--- src/rtl/xbar_commutation_matrix_pkg.sv ---
// Shared types and helpers for the crossbar commutation matrix.
// Bus structs use the package widths, so the top-level width parameters must match them.
package xbar_pkg;

  localparam int ADDR_WIDTH = 32;
  localparam int DATA_WIDTH = 32;
  localparam int MAX_PORTS  = 64;

  typedef struct packed {
    logic                  req;
    logic [ADDR_WIDTH-1:0] addr;
    logic                  cmd;
    logic [DATA_WIDTH-1:0] wdata;
  } m2s_t;

  typedef struct packed {
    logic                  ack;
    logic                  resp;
    logic [DATA_WIDTH-1:0] rdata;
    logic                  err;
  } s2m_t;

  typedef enum logic [1:0] {
    ST_IDLE,
    ST_WAIT_ACK,
    ST_WAIT_RESP,
    ST_ABORT
  } slave_state_t;

  // Multiple grants in one row resolve to the lowest index.
  function automatic int unsigned lowest_set_idx(input logic [MAX_PORTS-1:0] vec);
    int unsigned idx;
    idx = 0;
    for (int i = MAX_PORTS - 1; i >= 0; i--) begin
      if (vec[i]) idx = unsigned'(i);
    end
    return idx;
  endfunction

endpackage

--- src/rtl/xbar_commutation_matrix_slave_port.sv ---
// One slave port: session FSM, latched owner, timeout watchdog and request mux.
// The owner is only sampled from the grant row while idle and is held for the rest of the session.
module xbar_slave_port
  import xbar_pkg::*;
#(
  parameter int N_MASTERS      = 4,
  parameter int TIMEOUT_CYCLES = 256,
  parameter int CNT_WIDTH      = 9,
  parameter int IDX_WIDTH      = 2
) (
  input  logic                 clk,
  input  logic                 rst_n,
  input  logic [N_MASTERS-1:0] grant_row,
  input  m2s_t                 m_bus [N_MASTERS],
  input  logic                 s_ack,
  input  logic                 s_resp,
  output m2s_t                 s_bus,
  output logic [IDX_WIDTH-1:0] owner,
  output slave_state_t         state,
  output logic                 owner_live,
  output logic                 finished,
  output logic                 timeout,
  output logic                 busy
);

  localparam int LAST_INT = (TIMEOUT_CYCLES > 0) ? TIMEOUT_CYCLES - 1 : 0;
  localparam logic [CNT_WIDTH-1:0] CNT_LAST = CNT_WIDTH'(LAST_INT);

  slave_state_t         state_reg, state_next;
  logic [IDX_WIDTH-1:0] owner_reg, owner_next;
  logic [CNT_WIDTH-1:0] cnt_reg, cnt_next, cnt_inc;
  logic                 finished_reg, finished_next;
  logic                 timeout_reg, timeout_next;
  logic [IDX_WIDTH-1:0] live_idx;
  logic                 row_any;
  logic                 expired;

  assign row_any  = |grant_row;
  assign live_idx = IDX_WIDTH'(lowest_set_idx(MAX_PORTS'(grant_row)));
  assign cnt_inc  = (cnt_reg == '1) ? cnt_reg : cnt_reg + 1'b1;
  assign expired  = (TIMEOUT_CYCLES != 0) && (cnt_reg == CNT_LAST);

  always_comb begin
    state_next    = state_reg;
    owner_next    = owner_reg;
    cnt_next      = cnt_reg;
    finished_next = 1'b0;
    timeout_next  = 1'b0;
    case (state_reg)
      ST_IDLE: begin
        if (row_any) begin
          state_next = ST_WAIT_ACK;
          owner_next = live_idx;
          cnt_next   = '0;
        end
      end
      ST_WAIT_ACK: begin
        cnt_next = cnt_inc;
        if (s_ack && s_resp) begin
          state_next    = ST_IDLE;
          finished_next = 1'b1;
          cnt_next      = '0;
        end else if (s_ack) begin
          state_next = ST_WAIT_RESP;
          cnt_next   = '0;
        end else if (expired) begin
          state_next = ST_ABORT;
          cnt_next   = '0;
        end
      end
      ST_WAIT_RESP: begin
        cnt_next = cnt_inc;
        // A response arriving on the expiry cycle still completes normally.
        if (s_resp) begin
          state_next    = ST_IDLE;
          finished_next = 1'b1;
          cnt_next      = '0;
        end else if (expired) begin
          state_next = ST_ABORT;
          cnt_next   = '0;
        end
      end
      default: begin
        state_next    = ST_IDLE;
        finished_next = 1'b1;
        timeout_next  = 1'b1;
        cnt_next      = '0;
      end
    endcase
  end

  always_ff @(posedge clk) begin
    if (!rst_n) begin
      state_reg    <= ST_IDLE;
      owner_reg    <= '0;
      cnt_reg      <= '0;
      finished_reg <= 1'b0;
      timeout_reg  <= 1'b0;
    end else begin
      state_reg    <= state_next;
      owner_reg    <= owner_next;
      cnt_reg      <= cnt_next;
      finished_reg <= finished_next;
      timeout_reg  <= timeout_next;
    end
  end

  assign owner      = (state_reg == ST_IDLE) ? live_idx : owner_reg;
  assign owner_live = ((state_reg == ST_IDLE) && row_any) ||
                      (state_reg == ST_WAIT_ACK) || (state_reg == ST_WAIT_RESP);
  assign s_bus      = owner_live ? m_bus[owner] : '0;
  assign state      = state_reg;
  assign busy       = (state_reg != ST_IDLE);
  assign finished   = finished_reg;
  assign timeout    = timeout_reg;

endmodule

--- src/rtl/xbar_commutation_matrix.sv ---
// N-master x M-slave commutation matrix: per-slave session ports plus master-side return muxes.
// An aborting slave overrides any normal return path to the same master.
module xbar_commutation_matrix #(
  parameter int N_MASTERS      = 4,
  parameter int N_SLAVES       = 4,
  parameter int ADDR_WIDTH     = 32,
  parameter int DATA_WIDTH     = 32,
  parameter int TIMEOUT_CYCLES = 256,
  parameter int CNT_WIDTH      = (TIMEOUT_CYCLES > 0) ? $clog2(TIMEOUT_CYCLES + 1) : 1
) (
  input  logic                             clk,
  input  logic                             rst_n,
  input  logic [N_SLAVES*N_MASTERS-1:0]    granted_matrix,
  input  logic [N_MASTERS-1:0]             m_req,
  input  logic [N_MASTERS*ADDR_WIDTH-1:0]  m_addr,
  input  logic [N_MASTERS-1:0]             m_cmd,
  input  logic [N_MASTERS*DATA_WIDTH-1:0]  m_wdata,
  output logic [N_MASTERS-1:0]             m_ack,
  output logic [N_MASTERS-1:0]             m_resp,
  output logic [N_MASTERS*DATA_WIDTH-1:0]  m_rdata,
  output logic [N_MASTERS-1:0]             m_err,
  output logic [N_SLAVES-1:0]              s_req,
  output logic [N_SLAVES*ADDR_WIDTH-1:0]   s_addr,
  output logic [N_SLAVES-1:0]              s_cmd,
  output logic [N_SLAVES*DATA_WIDTH-1:0]   s_wdata,
  input  logic [N_SLAVES-1:0]              s_ack,
  input  logic [N_SLAVES-1:0]              s_resp,
  input  logic [N_SLAVES*DATA_WIDTH-1:0]   s_rdata,
  output logic [N_SLAVES-1:0]              session_is_finished,
  output logic [N_SLAVES-1:0]              session_timeout,
  output logic [N_SLAVES-1:0]              slave_busy
);

  import xbar_pkg::*;

  localparam int IDX_WIDTH = (N_MASTERS > 1) ? $clog2(N_MASTERS) : 1;

  m2s_t                 m_bus       [N_MASTERS];
  m2s_t                 s_bus       [N_SLAVES];
  s2m_t                 m_rsp       [N_MASTERS];
  logic [IDX_WIDTH-1:0] owner       [N_SLAVES];
  slave_state_t         slave_state [N_SLAVES];
  logic [N_SLAVES-1:0]  owner_live;

  genvar gi;
  generate
    for (gi = 0; gi < N_MASTERS; gi++) begin : g_master
      assign m_bus[gi] = '{req:   m_req[gi],
                           addr:  m_addr[gi*ADDR_WIDTH +: ADDR_WIDTH],
                           cmd:   m_cmd[gi],
                           wdata: m_wdata[gi*DATA_WIDTH +: DATA_WIDTH]};
      assign m_ack[gi]                           = m_rsp[gi].ack;
      assign m_resp[gi]                          = m_rsp[gi].resp;
      assign m_rdata[gi*DATA_WIDTH +: DATA_WIDTH] = m_rsp[gi].rdata;
      assign m_err[gi]                           = m_rsp[gi].err;
    end

    for (gi = 0; gi < N_SLAVES; gi++) begin : g_slave
      xbar_slave_port #(
        .N_MASTERS      (N_MASTERS),
        .TIMEOUT_CYCLES (TIMEOUT_CYCLES),
        .CNT_WIDTH      (CNT_WIDTH),
        .IDX_WIDTH      (IDX_WIDTH)
      ) u_port (
        .clk        (clk),
        .rst_n      (rst_n),
        .grant_row  (granted_matrix[gi*N_MASTERS +: N_MASTERS]),
        .m_bus      (m_bus),
        .s_ack      (s_ack[gi]),
        .s_resp     (s_resp[gi]),
        .s_bus      (s_bus[gi]),
        .owner      (owner[gi]),
        .state      (slave_state[gi]),
        .owner_live (owner_live[gi]),
        .finished   (session_is_finished[gi]),
        .timeout    (session_timeout[gi]),
        .busy       (slave_busy[gi])
      );
      assign s_req[gi]                           = s_bus[gi].req;
      assign s_addr[gi*ADDR_WIDTH +: ADDR_WIDTH] = s_bus[gi].addr;
      assign s_cmd[gi]                           = s_bus[gi].cmd;
      assign s_wdata[gi*DATA_WIDTH +: DATA_WIDTH] = s_bus[gi].wdata;
    end
  endgenerate

  always_comb begin
    for (int i = 0; i < N_MASTERS; i++) begin
      m_rsp[i] = '0;
      // Descending scan so the lowest-index owning slave wins.
      for (int s = N_SLAVES - 1; s >= 0; s--) begin
        if (owner_live[s] && (owner[s] == IDX_WIDTH'(i))) begin
          m_rsp[i].ack   = s_ack[s];
          m_rsp[i].resp  = s_resp[s];
          m_rsp[i].rdata = s_rdata[s*DATA_WIDTH +: DATA_WIDTH];
        end
      end
      for (int s = 0; s < N_SLAVES; s++) begin
        if ((slave_state[s] == ST_ABORT) && (owner[s] == IDX_WIDTH'(i))) begin
          m_rsp[i]      = '0;
          m_rsp[i].resp = 1'b1;
          m_rsp[i].err  = 1'b1;
        end
      end
    end
  end

endmodule

--- config.mk ---
export PLATFORM = asap7
export DESIGN_NAME = xbar_commutation_matrix
export DESIGN_NICKNAME = d
export VERILOG_FILES = /design/src/rtl/xbar_commutation_matrix_pkg.sv /design/src/rtl/xbar_commutation_matrix_slave_port.sv /design/src/rtl/xbar_commutation_matrix.sv
export SDC_FILE = /design/constraint.sdc
export NUM_CORES = 1
export LEC_CHECK = 0
export BUFFER_PORTS_ARGS = -buffer_cell BUFx2_ASAP7_75t_R
export CORE_AREA = 1 1 27.7 27.9
export CORNER = BC
export DETAILED_ROUTE_END_ITERATION = 7
export DIE_AREA = 0 0 28.7 28.9
export HOLD_SLACK_MARGIN = 8.0
export SLEW_MARGIN = 20
export SYNTH_ARGS = -nofsm -noshare
export SYNTH_HDL_FRONTEND = slang
export SYNTH_SLANG_ARGS = --single-unit
--- constraint.sdc ---
# times in ps, capacitances in fF
create_clock -name clk -period 710 [get_ports clk]
set_input_delay 142 -clock clk [delete_from_list [all_inputs] [get_ports clk]]
set_output_delay 142 -clock clk [all_outputs]
set_load 1 [all_outputs]
==> impl_metrics.toml, run 1 <==
[outcome]
status = "complete, no violations"

[logic_synthesis]
synth_comb_area_leader = "compound AO/OA/AOI/OAI gates"
avgSynthCellArea_um2 = 0.110
synth.yosys.seq_area_share = 0.0787
synthCells = 2016
ys_warn_count = 1
yosys.cell_types.count = 38
synthAdderAreaFrac = 0
synthSimpleGateAreaFrac = 0.243
ys_seq_elements = 60
syn-num-nets = 2434
synth-xor-area-share = 0.00866
synth_compound_area_frac = 0.569
syn-cell-area_um2 = 222
synthFlopType = "DFFHQNx1"
async_flop_share = 0

[floorplan]
fp.dieH_um = 28.9
die_x_um = 28.7
start_util = 0.312
boundaryPins = 834
die-area_um2 = 829
core_area_um2 = 712
rows = 99

[route]
drt_iter0_markers = 1166
vias = 28700
drtAntennaViolNets = 0
route.detailed.drc = 0
detail_route.wl_per_cell_um = 4.10
wirelength_mm = 11.8
vias_per_cell = 9.94
drtPass1Iterations = 5

[place]
io_buffers = 833
dp_hpwl_mm = 8.46
dpl_cell_area_um2 = 274
gp_congestion = 0.617

[finish]
fin_nets = 3052
largest_reg_flops = 36
fin_area_um2 = 278
register_area_um2 = 17.5
multiInputGateArea_um2 = 183
syn2layout_area_growth_pct = 24.9
drive_gt1_frac = 0.662
nFillCells = 3673
antenna_cells = 0

[grt]
overflow = 0
grt_max_degree = 68
grtUsageTotal = 0.158
grt_pass1_vias = 24700
grt_pass1_wl_mm = 16.2

[setup_path]
cp-start-kind = "input port"
crit_fanout = 36
critPathCaptureType = "primary output"
arrival_ps = 450
worstPathRequired_ps = 568
worstSetupPathType = "input port to primary output"

[cts]
clk_latency_ps = 40
cts-buffers-inserted = 9
cts_tree = "done"
cts_setup_buffers = 0
cts.reportedPaths.clkPinSlew_ps = 11
clockRootBuffer = "BUFx8"
cts_resized = 0
h-tree-depth = 3
cts_sinks = 60
cts_hold_buf = 0
clock_path_buffers = 2

[power]
p_int_mw = 0.771
power_density_nw_per_um2 = 4560
pwr-share-comb = 0.777
p_leak_nw = 183
p_clk_frac = 0.114
switchingPower_mw = 0.494
switching_share = 0.391
vdd_drop_max_mv = 1.79
seq_power_share = 0.109

[run]
drv_cap = 0

[sta]
rsz0062_at_grt = "false"
setup_tns_ps = 0
hold_violations = 0
timing.final.crit_share = 0.834
clock.fmax_mhz = 1690
finalSetupViolCount = 0
period_minus_slack_ps = 592
relSlewSlack = 0.166
finalClockSkew_ps = 2.23
drv_slew = 0
worst_slew_pin_slew_ps = 267

[worst_hold_path]
hold_class = "register to register"
## cell families after synthesis
| group | after synthesis |
|---|---|
| flops | 60 |
| xor+xnor | 12 |
| compound gates | 1017 |
| buf+inv | 321 |
| simple gates | 606 |
## cell type report
class | instances | share of cell area
multi-input combinational | 1635 | 0.659
timing repair buffer | 868 | 0.233
sequential | 60 | 0.0630
tap | 248 | 0.0260
inverter | 60 | 0.00998
clock buffer | 14 | 0.00888
clock inverter | 2 | 0.000525
## per-stage QoR
stage	cells	power, mW	hold WS, ps	util	setup slack (ps)
detailed placement	2869	1.11	47.1	0.386	131
global placement	2866	1.10	46.5	0.385	114
global route	2887	1.29	49.2	0.390	118
CTS	2885	1.25	47.5	0.389	130
floorplan	2016	0.764	45.2	-	257
finish	2887	1.27	47.5	0.390	118
## layer usage
layer,vias to the layer above,routed length [um],track usage
M7,-,0,0
M6,0,11,0
M5,11,788,0.0528
M4,663,2310,0.0857
M3,3858,5240,0.307
M2,14700,3490,0.331
M1,9459,-,-
## cells in the mapped netlist, types with 31 or more instances
| cell type | n | area (um^2) |
|---|---|---|
| OA21x2 | 126 | 12.9 |
| OA211x2 | 49 | 5.72 |
| INVx1 | 56 | 2.45 |
| DFFHQNx1 | 60 | 17.5 |
| AND3x1 | 100 | 8.75 |
| NAND2x1 | 31 | 2.71 |
| AO32x1 | 108 | 12.6 |
| AND2x2 | 308 | 26.9 |
| AO21x1 | 320 | 28.0 |
| AO221x1 | 109 | 15.9 |
| AO222x2 | 264 | 46.2 |
| BUFx2 | 245 | 17.9 |
| OR2x2 | 83 | 7.26 |
## critical path: stages
cell     delay, ps
BUFx2           17
OR4x1           36
OA21x2          52
NAND2x1        102
OR2x2           35
AO32x1          18
BUFx2           15
## placed cells by master (no fill, tap or decap), types with 6 or more instances in the layout
cell type  Yosys  routed
BUFx2        245     834
AO21x1       320     316
AND2x2       308     308
AO222x2      264     264
OA21x2       126     126
AO221x1      109     109
AO32x1       108     106
AND3x1       100     100
OR2x2         83      83
DFFHQNx1      60      60
INVx1         56      56
OA211x2       49      49
BUFx3         13      29
NOR2x1        28      28
NAND2x1       31      27
OR3x1         21      21
OAI21x1       20      20
OR4x1         16      16
BUFx8          0       9
AOI21x1        8       8
AO22x1         7       7
XNOR2x2        7       7
OR5x1          6       6
## worst paths after layout
kind	start	to	slack (ps)	cells past startpoint
worst min-delay path	g_slave[2].u_port.cnt_reg[5]$_SDFFE_PN0P_	g_slave[2].u_port.cnt_reg[5]$_SDFFE_PN0P_	48	2
worst max register to register	g_slave[0].u_port.state[1]$_SDFFE_PN0P_	g_slave[0].u_port.cnt_reg[5]$_SDFFE_PN0P_	474	7
worst min register to register	g_slave[2].u_port.cnt_reg[5]$_SDFFE_PN0P_	g_slave[2].u_port.cnt_reg[5]$_SDFFE_PN0P_	48	2
worst max-delay path	granted_matrix[5]	m_rdata[94]	118	7
## power groups by stage
stage	clock network [mW]	logic [mW]	registers (mW)
final	0.144	0.984	0.138
after global routing	0.148	1.01	0.138
after CTS	0.145	0.970	0.138
after detailed placement	0	0.967	0.141
after global placement	0	0.962	0.141
after floorplan	0	0.624	0.140
Power figures use the tool's default switching activity.
==> run 2, diff against run 1 <==
Clock period 710 ps to 600 ps, I/O delays scaled along.
==> impl_metrics.toml, run 2 (same netlist as run 1, synthesis figures left out) <==
[finish]
largest_reg_flops = 36
multiInputGateArea_um2 = 183
fin_util = 0.392
drive_gt1_frac = 0.664
antenna_cells = 0
final_common_cell = "BUFx2"
nFillCells = 3656
most-common-layout-cells = "BUFx2, AO21x1, AND2x2"
fin_nets = 3066
register_area_um2 = 17.5
syn2layout_area_growth_pct = 25.6

[route]
vias = 28700
drtAntennaViolNets = 0
vias_per_cell = 9.88
wirelength_mm = 11.9
route.detailed.drc = 0
detail_route.wl_per_cell_um = 4.09
drt_iter0_markers = 1135
drtPass1Iterations = 5

[sta]
hold_violations = 0
worst_slew_pin_slew_ps = 205
drv_slew = 0
timing.final.crit_share = 0.903
finalSetupViolCount = 0
period_minus_slack_ps = 542
clock.fmax_mhz = 1850
finalClockSkew_ps = 2.38
relSlewSlack = 0.359
rsz0062_at_grt = "false"
setup_tns_ps = 0

[cts]
h-tree-depth = 3
clock_path_buffers = 2
cts_setup_buffers = 0
cts_tree = "done"
cts_resized = 0
cts_hold_buf = 0
clockRootBuffer = "BUFx8"
clk_latency_ps = 41
cts-buffers-inserted = 9
cts_sinks = 60
cts.reportedPaths.clkPinSlew_ps = 12

[setup_path]
worstSetupPathType = "input port to primary output"
arrival_ps = 422
worstPathRequired_ps = 480
crit_fanout = 67
critPathCaptureType = "primary output"
crit_start = "granted_matrix[13]"
r2r-start = "g_slave[0].u_port.state[1]$_SDFFE_PN0P_"
cp-start-kind = "input port"

[floorplan]
core_area_um2 = 712
boundaryPins = 834
start_util = 0.312
die_x_um = 28.7
die-area_um2 = 829
fp.dieH_um = 28.9
rows = 99

[place]
io_buffers = 833
gp_congestion = 0.620
dp_hpwl_mm = 8.59

[outcome]
status = "complete, no violations"

[grt]
grt_pass1_vias = 25400
grt_max_degree = 68
overflow = 0
grtUsageTotal = 0.159
grt_pass1_wl_mm = 16.3

[power]
power_density_nw_per_um2 = 5460
p_leak_nw = 185
finalPower_mw = 1.52
vdd_drop_max_mv = 1.52

[run]
drv_cap = 0

[worst_hold_path]
hold_class = "register to register"
hp-start = "g_slave[2].u_port.cnt_reg[5]$_SDFFE_PN0P_"
## run 2: cell count changes in the layout (fill, tap and decap cells not counted)
cell     change
BUFx3       +11
BUFx24       +2
BUFx12       -2
BUFx2        -1
BUFx10       -2
INVx3        -2
INVx6        +3
BUFx6f       +7
BUFx16f      -2
## run 2: power by group
part / switching [mW] / leakage, nW / internal (mW)
logic: 0.518 / 172 / 0.640
clock network: 0.0716 / 2.89 / 0.132
registers: 0.00601 / 9.82 / 0.157
## run 2: metal layers
layer,up-vias,wire [um],global-route usage
M5,16,857,0.0606
M4,718,2380,0.0984
M7,-,11,0.00115
M3,3831,5190,0.304
M1,9487,-,-
M2,14600,3420,0.318
M6,6,7,0
## run 2: layout make-up
class | count | area share
multi-input cells | 1635 | 0.655
repair buffers | 882 | 0.235
flip-flops and latches | 60 | 0.0627
well taps | 248 | 0.0259
clock buffers | 13 | 0.0100
inverters | 60 | 0.00993
clock inverters | 3 | 0.00125
## run 2: worst max-delay path, cell delays in order
cell and delay (ps):
BUFx2 17, NOR2x1 13, AND4x1 24, AO21x2 15, BUFx3 25, AOI221x1 21, BUFx3 29, OA211x2 67
AO32x1 24, BUFx2 18
## run 2: through the flow
stage	hold slack, ps	cell area [um^2]	setup WS [ps]	cells
finish	48.3	279	58.4	2901
global route	50.6	279	60.1	2901
CTS	48.1	279	74.7	2901
detailed placement	47.3	276	75.1	2885
global placement	46.7	276	77.7	2883
floorplan	45.2	222	191	2016
## run 2: path summary, 6_finish.rpt
check                                                            endpoint  slack, ps  cells after the start
worst max register to register  g_slave[0].u_port.cnt_reg[5]$_SDFFE_PN0P_        365                      7
worst min register to register  g_slave[2].u_port.cnt_reg[5]$_SDFFE_PN0P_         48                      2
worst max-delay path                                         m_rdata[125]         58                     10
worst min-delay path            g_slave[2].u_port.cnt_reg[5]$_SDFFE_PN0P_         48                      2
==> run 3, diff against run 2 <==
Settings changed: CTS_BUF_LIST set to BUFx8_ASAP7_75t_R BUFx16f_ASAP7_75t_R.
==> impl_metrics.toml, run 3 (same netlist as run 1, synthesis figures left out) <==
[outcome]
status = "complete, no violations"

[setup_path]
cp_slowest_stage_delay_ps = 68
arrival_ps = 427
critPathCaptureType = "primary output"
worstSetupPathType = "input port to primary output"
crit_fanout = 67
worstPathRequired_ps = 480
reg2reg_slack_ps = 366
crit_slowest_cell = "OA211x2"
cp-start-kind = "input port"
cp_cell_sequence = "BUFx2 -> NOR2x1 -> AND4x1 -> AO21x2 -> BUFx3 -> AOI221x1 -> BUFx3 -> OA211x2 -> AO32x1 -> BUFx2"

[sta]
setup_ws_ps = 52.8
clock.fmax_mhz = 1830
rsz0062_at_grt = "false"
finalSetupViolCount = 0
relSlewSlack = 0.352
worst_slew_pin_slew_ps = 208
setup_tns_ps = 0
hold_violations = 0
finalClockSkew_ps = 2.84
timing.final.crit_share = 0.912
period_minus_slack_ps = 547
drv_slew = 0

[floorplan]
fp.dieH_um = 28.9
core_area_um2 = 712
die-area_um2 = 829
die_x_um = 28.7
boundaryPins = 834
start_util = 0.312
rows = 99

[place]
gp_congestion = 0.620
dp_hpwl_mm = 8.59
post-place-ws_ps = 75.1
io_buffers = 833

[cts]
clk_latency_ps = 42
cts.reportedPaths.clkPinSlew_ps = 12
cts_resized = 0
cts_hold_buf = 0
cts_sinks = 60
clockRootBuffer = "BUFx8"
cts_tree = "done"
clock_path_buffers = 2
cts-buffers-inserted = 9
cts_setup_buffers = 0
h-tree-depth = 3

[power]
pwr-share-comb = 0.771
switching_share = 0.396
vdd_drop_max_mv = 1.52
switchingPower_mw = 0.595
seq_power_share = 0.108
power_density_nw_per_um2 = 5390
p_int_mw = 0.907
p_leak_nw = 184
p_clk_frac = 0.121

[route]
vias = 28700
route.detailed.drc = 0
wl_m3_mm = 5.17
wirelength_mm = 11.9
vias_per_cell = 9.89
drt_iter0_markers = 1141
drtPass1Iterations = 5
wl_m2_mm = 3.39
m4_length_mm = 2.41
drtAntennaViolNets = 0
detail_route.wl_per_cell_um = 4.09

[finish]
final_common_cell = "BUFx2"
syn2layout_area_growth_pct = 25.4
fin_nets = 3066
largest_reg_flops = 36
most-common-layout-cells = "BUFx2, AO21x1, AND2x2"
drive_gt1_frac = 0.664
antenna_cells = 0

[grt]
grt_max_degree = 68
grtUsageTotal = 0.159
grt_pass1_vias = 25400
grt_pass1_wl_mm = 16.3
overflow = 0

[run]
drv_cap = 0

[worst_hold_path]
hold_class = "register to register"
## run 3: cell types whose count changed in the layout (fill, tap and decap cells not counted), sizes merged
cell	delta
BUF	-1
INV	+1
## run 3: path summary, 6_finish.rpt
| check | startpoint | endpoint | depth (start not counted) |
|---|---|---|---|
| max | granted_matrix[13] | m_rdata[125] | 10 |
| min | g_slave[2].u_port.cnt_reg[5]$_SDFFE_PN0P_ | g_slave[2].u_port.cnt_reg[5]$_SDFFE_PN0P_ | 2 |
| max reg2reg | g_slave[0].u_port.state[1]$_SDFFE_PN0P_ | g_slave[0].u_port.cnt_reg[5]$_SDFFE_PN0P_ | 7 |
| min reg2reg | g_slave[2].u_port.cnt_reg[5]$_SDFFE_PN0P_ | g_slave[2].u_port.cnt_reg[5]$_SDFFE_PN0P_ | 2 |
## run 3: worst max-delay path: cells and delay by family
family                 cells  cell delay, ps
AO/OA/AOI/OAI              4             128
buffers and inverters      4              88
AND/OR/NAND/NOR            2              36
## run 3: per-layer routing
layer / up-vias / track usage / share of wire
M1: 9487 / - / -
M2: 14500 / 0.319 / 0.29
M3: 3894 / 0.304 / 0.44
M4: 738 / 0.0985 / 0.20
M5: 18 / 0.0609 / 0.074
M6: 8 / 0 / 0.00034
M7: - / 0.00115 / 0.00084
## run 3: layout make-up
type	count	area (um^2)
clock buffer	12	2.39
clock inverter	4	0.408
fill	3664	433
inverter	60	2.77
multi-input combinational	1635	183
sequential	60	17.5
tap	248	7.23
timing repair buffer	882	65.5
## run 3: through the flow
stage	std cells	hold WS [ps]	cell area [um^2]	total power [mW]	utilization
final	2901	48.2	279	1.50	0.392
after global routing	2901	50.6	279	1.54	0.392
after CTS	2901	48.1	279	1.49	0.392
after detailed placement	2885	47.3	276	1.31	0.388
after global placement	2883	46.7	276	1.31	0.387
after floorplan	2016	45.2	222	0.904	-
## run 3: power by group through the flow
stage | Clock (mW) | Combinational, mW | Sequential (mW)
floorplan | 0 | 0.739 | 0.165
global placement | 0 | 1.14 | 0.167
detailed placement | 0 | 1.15 | 0.167
CTS | 0.182 | 1.15 | 0.163
global route | 0.187 | 1.19 | 0.163
finish | 0.181 | 1.16 | 0.163
